--- src/rtl/sample_fifo.sv ---
// Synchronous sample FIFO between the ADC SPI front end and downstream consumers.
// Registered read port with a one-cycle valid strobe and sticky overflow/underflow flags.
module sample_fifo #(
    parameter int Width = 12,
    parameter int Depth = 8,
    localparam int AW = $clog2(Depth)
) (
    input  logic             clk_i,
    input  logic             rst_i,
    input  logic             clr_i,
    input  logic             wr_i,
    input  logic [Width-1:0] din_i,
    input  logic             rd_i,
    output logic [Width-1:0] dout_o,
    output logic             rd_valid_o,
    output logic [AW:0]      level_o,
    output logic             full_o,
    output logic             empty_o,
    output logic             ovf_o,
    output logic             udf_o
);

    logic [Width-1:0] mem [Depth];
    logic [AW-1:0]    wr_ptr;
    logic [AW-1:0]    rd_ptr;
    logic             rd_ok;
    logic             wr_ok;

    assign full_o  = (level_o == (AW+1)'(Depth));
    assign empty_o = (level_o == '0);
    assign rd_ok   = rd_i && !empty_o;
    // A write into a full FIFO is still accepted when a read frees a slot on the same edge.
    assign wr_ok   = wr_i && (!full_o || rd_ok);

    always_ff @(posedge clk_i) begin
        if (!rst_i && !clr_i && wr_ok) begin
            mem[wr_ptr] <= din_i;
        end
    end

    always_ff @(posedge clk_i or posedge rst_i) begin
        if (rst_i) begin
            wr_ptr     <= '0;
            rd_ptr     <= '0;
            level_o    <= '0;
            dout_o     <= '0;
            rd_valid_o <= 1'b0;
            ovf_o      <= 1'b0;
            udf_o      <= 1'b0;
        end else if (clr_i) begin
            wr_ptr     <= '0;
            rd_ptr     <= '0;
            level_o    <= '0;
            dout_o     <= '0;
            rd_valid_o <= 1'b0;
            ovf_o      <= 1'b0;
            udf_o      <= 1'b0;
        end else begin
            rd_valid_o <= rd_ok;
            if (wr_ok) begin
                wr_ptr <= wr_ptr + AW'(1);
            end
            if (rd_ok) begin
                dout_o <= mem[rd_ptr];
                rd_ptr <= rd_ptr + AW'(1);
            end
            if (wr_ok && !rd_ok) begin
                level_o <= level_o + (AW+1)'(1);
            end else if (rd_ok && !wr_ok) begin
                level_o <= level_o - (AW+1)'(1);
            end
            // Error flags are sticky and never block later traffic.
            if (wr_i && !wr_ok) begin
                ovf_o <= 1'b1;
            end
            if (rd_i && !rd_ok) begin
                udf_o <= 1'b1;
            end
        end
    end

endmodule

--- config.mk ---
export PLATFORM = asap7
export DESIGN_NAME = sample_fifo
export DESIGN_NICKNAME = d
export VERILOG_FILES = /design/src/rtl/sample_fifo.sv
export SDC_FILE = /design/constraint.sdc
export NUM_CORES = 1
export LEC_CHECK = 0
export ABC_AREA = 1
export BUFFER_PORTS_ARGS = -buffer_cell BUFx2_ASAP7_75t_R
export CORE_MARGIN = 3
export CORE_UTILIZATION = 30
export CORNER = BC
export DETAILED_ROUTE_END_ITERATION = 6
export GPL_TIMING_DRIVEN = 0
export HOLD_SLACK_MARGIN = 5.0
export PLACE_DENSITY_LB_ADDON = 0.05
export SKIP_LAST_GASP = 1
export SLEW_MARGIN = 20
export SYNTH_ARGS = -nofsm -noshare
export SYNTH_HDL_FRONTEND = slang
export SYNTH_SLANG_ARGS = --single-unit
export TNS_END_PERCENT = 30
--- constraint.sdc ---
# times in ps, capacitances in fF
create_clock -name clk_i -period 220 [get_ports clk_i]
set_input_delay 11 -clock clk_i [delete_from_list [all_inputs] [get_ports clk_i]]
set_output_delay 11 -clock clk_i [all_outputs]
set_load 5 [all_outputs]
==> results of run 1 <==
## cells in the final DEF (no fill, tap or decap), drive strengths merged
cell / instances
BUF: 181
NAND2: 124
DFFHQN: 96
OA21: 78
AO21: 63
INV: 51
NOR2: 39
AOI21: 28
DFFASRHQN: 25
TIEHI: 25
OA211: 21
AND3: 18
OAI21: 15
AND2: 8
XOR2: 5
OA221: 3
AO22: 2
CKINVDC: 2
OR4: 1
NAND3: 1
MAJ: 1
OR3: 1
## cells in the mapped netlist, types with 2 or more instances
library cell	instances	area, µm²
AO21x1	56	4.90
DFFHQNx1	96	28.0
BUFx2	30	2.19
NOR2x2	2	0.292
AND3x1	16	1.40
INVx1	40	1.75
AOI21x1	28	3.27
BUFx6f	4	0.583
NAND2x2	8	1.17
OAI21x1	15	1.75
NAND2x1	116	10.1
OA221x2	3	0.700
NOR2x1	37	3.24
DFFASRHQNx1	25	9.48
BUFx3	8	0.700
AND2x2	7	0.612
OA211x2	21	2.45
OA21x2	78	7.96
AO22x1	2	0.262
XOR2x2	5	0.802
AO21x2	7	0.714
## through the flow
step	total power (W)	TNS (ps)	cells	utilization [%]	area (µm²)
finish	0.00330	-1.76	910	38.6	106
global route	0.00340	-440	910	38.6	106
CTS	0.00326	-172	890	37.5	103
detailed placement	0.00216	-3250	786	32.9	90.4
global placement	0.00216	-3191	786	32.9	90.4
floorplan	0.00199	-1673	640	-	85.0
## cell type report
cell class | instances | area share [%]
Buffer | 44 | 4.15
Clock buffer | 21 | 4.33
Clock inverter | 11 | 1.50
Inverter | 42 | 1.81
Multi-Input combinational cell | 408 | 39.6
Sequential cell | 121 | 35.3
Tap cell | 122 | 3.35
Tie cell | 25 | 1.03
Timing Repair Buffer | 116 | 8.96
## power by group
group          internal (W)  total, W  switching (W)
sequential          0.00105   0.00115       0.000107
combinational      0.000539   0.00108       0.000546
clock              0.000632   0.00106       0.000427
## path summary, 6_finish.rpt
| check | slack [ps] | cells after the start | end | startpoint |
|---|---|---|---|---|
| worst max-delay path | -1 | 9 | level_o[2] | level_o[3] |
| max in group asynchronous | 178 | 3 | dout_o[9] | rst_i |
| worst min register to register | 36 | 1 | mem[6][4] | mem[6][4] |
| min in group asynchronous | 8 | 3 | wr_ptr[1] | rst_i |
| worst min-delay path | 6 | 6 | mem[4][0] | din_i[0] |
| worst max register to register | -1 | 9 | level_o[2] | level_o[3] |
## worst max-delay path: stages, from the launching register on
cell and delay (ps):
DFFASRHQNx1 53, BUFx3 22, NAND2x2 9, NOR2x2 12
NOR2x2 17, INVx2 12, NAND2x2 13, XOR2x2 30
XOR2x2 25, AO21x1 13
## cell families (layout without fill, tap and decap cells)
group / Yosys count / count (layout) / synth area share, %
DFF: 121 / 121 / 44.7
and+or+nand+nor: 192 / 192 / 21.1
buffers and inverters: 86 / 234 / 6.87
other: 1 / 25 / 0.0522
xor gates and xnor gates: 5 / 5 / 0.956
AOI/OAI and AO/OA: 210 / 210 / 26.2
adders and majority gates: 1 / 1 / 0.156
## registers in the layout (all words and copies together), names as in the netlist
signal,cells
mem,96
level_o,4
dout_o,12
wr_ptr,3
rd_ptr,3
udf_o,1
rd_valid_o,1
ovf_o,1
## repair_timing
item / in CTS / in global routing
gates cloned: 4 / 2
setup buffers: 16 / 18
resized for setup: 26 / 31
pin swaps: 6 / 6
endpoints found under the hold margin: 135 / 0
hold buffers: 52 / 0
endpoints found under the setup margin: 112 / 110
## layer usage
layer  up-vias  GRT usage, %  routed length [µm]
M5           0          1.10                  38
M2        3431          12.8                1030
M7           -             0                   0
M1        2327             -                   -
M4          32          1.69                 154
M3         212          10.4                1080
M6           0             0                   0
==> results.txt, run 1 <==
status: complete, but fails checks
failing checks: setup timing
Final Net Count: 792
Power Density: 31100 nW/µm²
FF+latch count, synth: 121
CTS Buf Count: 17
Avg Synthesized Cell Area: 0.136 µm²
synth unique cells: 33
root buffer selected by CTS: BUFx4
final period utilization: 101%
CTS tree: done
Reg clk slew, reported paths: 13 ps
Critical Path Sink Type: register
Area Overhead vs Synth: 26.5%
YS warnings: 1
pre-CTS WS: -40.0 ps
Post-DP HPWL: 1600 µm
Worst Path Max Fanout: 5
max frequency: 4520 MHz
Gate Count Post-Synth: 616
worst hold path type: in -> reg
Antenna Violating Nets Remaining: 0
FP Rows: 61
startpoint types: register
final setup fails: 3
smallest setup slack after layout: -1.16 ps
ANT cells: 0
first-pass GRT wire length: 3330 µm
largest net degree at the start of global routing: 27
Rel. slew slack: 42.2%
H-tree depth: 4
top_reg_cell synth: DFFHQNx1
FFs w/ async S/R, synth: 20.7%
RSZ-0062 raised after global routing: true
Die Wd: 22.7 µm
number of global-route vias before repair: 5413
TritonRoute pass-1 iters: 3
Arr. time, crit path: 271 ps
worst hold slack: 6.45 ps
port buffer count: 24
minimum clock period: 221 ps
Top Ports: 38
Total Routing Usage GR: 5.37%
Via density: 6.60
register area: 37.5 µm²
Multi-input gate area: 42.0 µm²
FILL cells: 1344
gr ovfl total: 0
LEAKAGE: 73.3 nW
Mapped Area: 83.9 µm²
Chip Height: 22.7 µm
Residual DRC: 0
max_cap viols: 0
worst slew pin tran: 185 ps
Final GP Congestion: 0.530
core outline area: 275 µm²
sequential share of the synthesized area: 44.7%
share of cells above drive strength 1: 44.7%
DR vias: 6002
CTS Buffer Depth: 2
Max VDD drop: 0.00907 V
clk_skew: 4.49 ps
Clock Sinks: 121
Worst-Skew Late Latency: 63 ps
Routed WL: 2300 µm
die area: 516 µm²
Hold Vio Cnt, Final: 0
count of pins over their slew limit: 0
wire per inst: 2.53 µm
Required @ worst endpoint: 270 ps
Initial Utilization: 30.5%
drt initial violations: 52
Setup Crit Path Kind: reg -> reg
No activity file was read; power rests on OpenSTA's default activity.
==> run 2, diff against run 1 <==
Settings changed: CORE_UTILIZATION 30 to 55.
==> run 2 against run 1 <==
Routed wire length down 15%. Non-clock buffer count down 4. Sequential power about the same. Flip-flop and latch count unchanged. First-iteration DRC count up 130%. Largest power group unchanged. Utilization up 32 points. Fmax down 1.0%. Critical path depth down 1. Via count down 0.60%. Worst setup slack worse by 2.3 ps. The run still ends with setup timing unresolved. Final cell count down 4.3%.
==> results.txt, run 2 (same netlist as run 1, synthesis figures left out) <==
Required @ worst endpoint: 266 ps (-3 ps)
gr ovfl total: 0 (unchanged)
Hold Vio Cnt, Final: 0 (unchanged)
core outline area: 146 µm² (-47%)
Arr. time, crit path: 270 ps (about the same)
commonest non-fill, non-tap cell in the layout: BUFx2
dpl cell area: 89.4 µm² (-1.1%)
final setup fails: 13 (+10)
worst slew pin tran: 171 ps (-13.7 ps)
CTS Buf Count: 17 (unchanged)
Finished Cell Area: 103 µm² (-2.9%)
most frequent cells in the layout: 110 x BUFx2, 108 x NAND2x1, 96 x DFFHQNx1
Largest regs: mem x96, dout_o x12, level_o x4
Post-DP HPWL: 1330 µm (-16%)
Final GP Congestion: 0.574 (+8.4%)
TritonRoute pass-1 iters: 4 (+1)
worst hold slack: 8.87 ps (+2.42 ps)
status: complete, but fails checks
Power Density: 30500 nW/µm² (-1.8%)
minimum clock period: 223 ps (+2.32 ps)
Residual DRC: 0 (unchanged)
clk_skew: 3.47 ps (-1.02 ps)
Rel. slew slack: 46.5% (+4.3 points)
startpoint types: register
Initial Utilization: 57.3% (+27 points)
H-tree depth: 4 (unchanged)
LEAKAGE: 71.3 nW (-2.7%)
Via density: 6.85 (+3.9%)
Worst-Skew Late Latency: 62 ps (-2 ps)
Total Routing Usage GR: 6.79% (+1.4 points)
Reg clk slew, reported paths: 11 ps (-2 ps)
root buffer selected by CTS: BUFx4
Die Wd: 18.3 µm (-19%)
FILL cells: 772 (-43%)
Multi-input gate area: 41.4 µm² (-1.4%)
final period utilization: 102% (+1.1 points)
smallest setup slack after layout: -3.48 ps (-2.32 ps)
r2r setup slk: -3 ps (-2 ps)
FP Rows: 44 (-28%)
failing checks: setup timing
Routed WL: 1950 µm (-15%)
max frequency: 4470 MHz (-1.0%)
Top Ports: 38 (unchanged)
ANT cells: 0 (unchanged)
Chip Height: 18.3 µm (-19%)
worst hold path type: in -> async
Worst Path Max Fanout: 10 (+5)
share of cells above drive strength 1: 43.0% (-1.6 points)
register area: 37.5 µm² (unchanged)
total power: 0.00314 W (-4.6%)
RSZ-0062 raised after global routing: true
Clock Sinks: 121 (unchanged)
Setup Crit Path Kind: reg -> reg
Critical Path Sink Type: register
max FFs per register: 96 (unchanged)
max_cap viols: 0 (unchanged)
Max VDD drop: 0.00889 V (-1.9%)
port buffer count: 24 (unchanged)
DR vias: 5966 (-0.60%)
Final Net Count: 788 (-0.51%)
final core utilization: 70.5% (+32 points)
count of pins over their slew limit: 0 (unchanged)
first-pass GRT wire length: 2900 µm (-13%)
drt initial violations: 118 (+130%)
Antenna Violating Nets Remaining: 0 (unchanged)
Area Overhead vs Synth: 22.9%
wire per inst: 2.24 µm (-12%)
largest net degree at the start of global routing: 27 (unchanged)
number of global-route vias before repair: 5412 (-0.018%)
die area: 337 µm² (-35%)
CTS tree: done
Biggest register: mem
CTS Buffer Depth: 2 (unchanged)
-- run 2: area by class of cell --
class | instances | share of cell area (%)
Multi-Input combinational cell | 408 | 40.2
Timing Repair Buffer | 112 | 8.87
Tap cell | 88 | 2.49
Buffer | 44 | 4.14
Clock inverter | 5 | 0.382
Tie cell | 25 | 1.06
Inverter | 42 | 1.87
Clock buffer | 26 | 4.68
Sequential cell | 121 | 36.4
-- run 2: metrics by stage --
stage          setup TNS, ps  setup slack [ps]  cells
6_report               -10.9             -3.48    871
5_1_grt                 -181             -6.35    871
4_1_cts                -33.9             -4.28    849
3_5_place_dp           -2547             -31.0    752
3_3_place_gp           -2293             -28.8    752
2_1_floorplan          -1673             -22.5    640
-- run 2: what timing repair did --
action | CTS | global route
pin swaps | 2 | 6
setup buffers | 8 | 17
gates resized for setup | 8 | 39
hold endpoints to repair | 135 | 0
hold buffers | 56 | 0
gates cloned | 2 | 5
endpoints found under the setup margin | 110 | 97
-- run 2: layer usage --
layer	wire (µm)	share of wire, %	global-route usage [%]	vias to the layer above
M7	0	0	0	-
M6	0	0	0	0
M5	48	2.5	1.62	0
M4	238	12	2.95	45
M3	928	48	13.0	325
M2	732	38	15.4	3278
M1	-	-	-	2318
-- run 2: worst paths after layout --
check	startpoint	endpoint	depth (start not counted)
worst max-delay path	rd_ptr[0]	dout_o[7]	8
worst min-delay path	rst_i	dout_o[7]	3
worst max register to register	rd_ptr[0]	dout_o[7]	8
worst min register to register	mem[6][8]	mem[6][8]	1
max in group asynchronous	rst_i	dout_o[6]	3
min in group clk_i	rd_i	ovf_o	5
-- run 2: critical path, stage by stage, from the launching register on --
cell	delay, ps
DFFASRHQNx1	42
BUFx2	28
NOR2x1	15
INVx1	23
BUFx2	32
OA211x2	29
NAND2x1	12
NAND2x1	12
OAI21x1	10
-- run 2: where the power goes --
group | internal (W) | leakage, nW | switching [W]
Clock | 0.000616 | 4.80 | 0.000341
Sequential | 0.00105 | 15.4 | 0.000103
Combinational | 0.000511 | 51.0 | 0.000524
Total | 0.00218 | 71.3 | 0.000968
==> run 3, diff against run 2 <==
Settings changed: CORE_ASPECT_RATIO set to 1.2, CORE_UTILIZATION 55 to 61.
Clock period 220 ps to 230 ps, I/O delays scaled along.
==> run 3 against run 2 <==
The flow now finishes without violations. Via count down 1.8%. Critical path depth up 3. First-iteration DRC count grew 0.85%. Sequential power fell by 4%. Design area fell by 1.1%. Die area fell by 6.5%. Worst setup slack better by 6.6 ps. Utilization grew 6.6 points. Final cell count is 0.80% lower. Non-clock buffer count fell by 12. Critical endpoint is now mem[7][3]. Largest cell class unchanged.
==> results.txt, run 3 (same netlist as run 1, synthesis figures left out) <==
Power Density: 30700 nW/µm² (+0.53%)
H-tree depth: 4 (unchanged)
CTS Buffer Depth: 2 (unchanged)
Antenna Violating Nets Remaining: 0 (unchanged)
max_cap viols: 0 (unchanged)
share of cells above drive strength 1: 40.7% (-2.4 points)
DR vias: 5860 (-1.8%)
largest net degree at the start of global routing: 27 (unchanged)
worst hold slack: 3.10 ps (-5.76 ps)
most frequent cells in the layout: 116 x NAND2x1, 108 x BUFx2, 96 x DFFHQNx1
max frequency: 4410 MHz (-1.5%)
Finished Cell Area: 102 µm² (-1.1%)
port buffer count: 24 (unchanged)
count of pins over their slew limit: 0 (unchanged)
Largest regs: mem x96, dout_o x12, level_o x4
DR top layer: M5
Area Overhead vs Synth: 21.5%
Reg clk slew, reported paths: 11 ps (about the same)
Rel. slew slack: 48.1% (+1.7 points)
Biggest register: mem
Routed WL: 1890 µm (-2.8%)
Max VDD drop: 0.0141 V (+59%)
register area: 37.5 µm² (unchanged)
Residual DRC: 0 (unchanged)
worst hold path type: in -> async
CP peak stage delay: 56 ps (+14 ps)
CTS tree: done
Hold Vio Cnt, Final: 0 (unchanged)
Chip Height: 18.8 µm (+2.7%)
M3 wire len: 946 µm (+1.9%)
ANT cells: 0 (unchanged)
CTS Buf Count: 17 (unchanged)
Initial Utilization: 63.5% (+6.1 points)
TritonRoute pass-1 iters: 4 (unchanged)
LEAKAGE: 68.6 nW (-3.8%)
worst path cell trace: INVx5 -> NAND2x2 -> NOR2x2 -> AOI21x1 -> AND2x2 -> NAND2x1 -> OR3x1 -> BUFx6f -> BUFx12f -> NAND2x1 -> OA21x2
drt initial violations: 119 (+0.85%)
first-pass GRT wire length: 2870 µm (-1.2%)
status: finished clean
Total Routing Usage GR: 7.10% (+0.31 points)
critical path's top delay family: simple AND/OR/NAND/NOR gates
Post-DP HPWL: 1300 µm (-2.4%)
FP Rows: 46 (+4.5%)
final setup fails: 0 (-13)
Arr. time, crit path: 278 ps (+8 ps)
crit-path most repeated cell: NAND2x1
minimum clock period: 227 ps (+3.45 ps)
core outline area: 132 µm² (-9.7%)
final period utilization: 98.7% (-2.9 points)
Die Wd: 16.7 µm (-9.0%)
root buffer selected by CTS: BUFx4
Multi-input gate area: 40.8 µm² (-1.5%)
buffers and inverters on the worst path: 3 (unchanged)
die area: 315 µm² (-6.5%)
Worst Path Max Fanout: 7 (-3)
commonest non-fill, non-tap cell in the layout: NAND2x1
WL M2: 673 µm (-8.1%)
gr ovfl total: 0 (unchanged)
Final Net Count: 776 (-1.5%)
startpoint types: register
DR WL M4: 225 µm (-5.5%)
Via density: 6.78 (-0.98%)
max FFs per register: 96 (unchanged)
Critical Path Sink Type: register
FILL cells: 645 (-16%)
worst slew pin tran: 166 ps (-5.30 ps)
Required @ worst endpoint: 281 ps (+15 ps)
dpl cell area: 89.5 µm² (+0.13%)
Final GP Congestion: 0.580 (+1.0%)
Clock Sinks: 121 (unchanged)
Slowest cell on crit path: DFFASRHQNx1
RSZ-0062 raised after global routing: true
Worst-Skew Late Latency: 67 ps (+5 ps)
number of global-route vias before repair: 5422 (+0.18%)
Setup Crit Path Kind: reg -> reg
clk_skew: 9.02 ps (+5.55 ps)
Top Ports: 38 (unchanged)
wire per inst: 2.19 µm (-2.0%)
## run 3: power breakdown
group          total (W)  internal [W]  leakage, nW  switching [W]
registers        0.00110       0.00100         15.4      0.0000944
clock network    0.00104      0.000694         5.68       0.000348
logic           0.000985      0.000487         47.5       0.000498
## run 3: per-layer routing
layer,vias to the layer above,GRT usage [%]
M7,-,0
M6,0,0
M5,0,1.86
M4,43,3.04
M3,353,14.2
M2,3169,15.3
M1,2295,-
## run 3: cell type report
type	instances	area share [%]
Tap cell	92	2.63
Clock buffer	25	5.38
Timing Repair Buffer	100	7.63
Clock inverter	7	0.529
Buffer	44	4.12
Sequential cell	121	36.8
Tie cell	25	1.07
Multi-Input combinational cell	408	40.0
Inverter	42	1.87
## run 3: worst min-delay path: stages
cell and delay, ps:
BUFx2 11, BUFx2 13, INVx1 64
## run 3: worst paths after layout
kind,slack [ps],start,cells after the start,endpoint
setup / recovery,3,level_o[3],11,mem[7][3]
hold / removal,3,rst_i,3,wr_ptr[2]
setup reg to reg,3,level_o[3],11,mem[7][3]
hold reg to reg,36,mem[4][7],1,mem[4][7]
max in group asynchronous,196,rst_i,3,dout_o[9]
min in group clk_i,8,din_i[4],5,mem[0][4]
## run 3: stage by stage
| stage | total power, W | util, % | setup WS, ps | setup TNS (ps) | std cells |
|---|---|---|---|---|---|
| floorplan | 0.00190 | - | -12.5 | -704 | 640 |
| global placement | 0.00203 | 67.7 | -18.1 | -1225 | 756 |
| detailed placement | 0.00204 | 67.7 | -21.3 | -1549 | 756 |
| CTS | 0.00310 | 75.7 | -1.05 | -2.71 | 848 |
| global route | 0.00319 | 77.1 | -3.60 | -42.3 | 864 |
| finish | 0.00312 | 77.1 | 3.07 | 0 | 864 |
## run 3: repair_timing
| action | in CTS | in global routing |
|---|---|---|
| resized for setup | 2 | 13 |
| hold buffers | 55 | 0 |
| setup buffers | 5 | 13 |
| endpoints found under the setup margin | 107 | 83 |
| pin swaps | 1 | 3 |
| endpoints found under the hold margin | 135 | 0 |
| gates cloned | 0 | 3 |
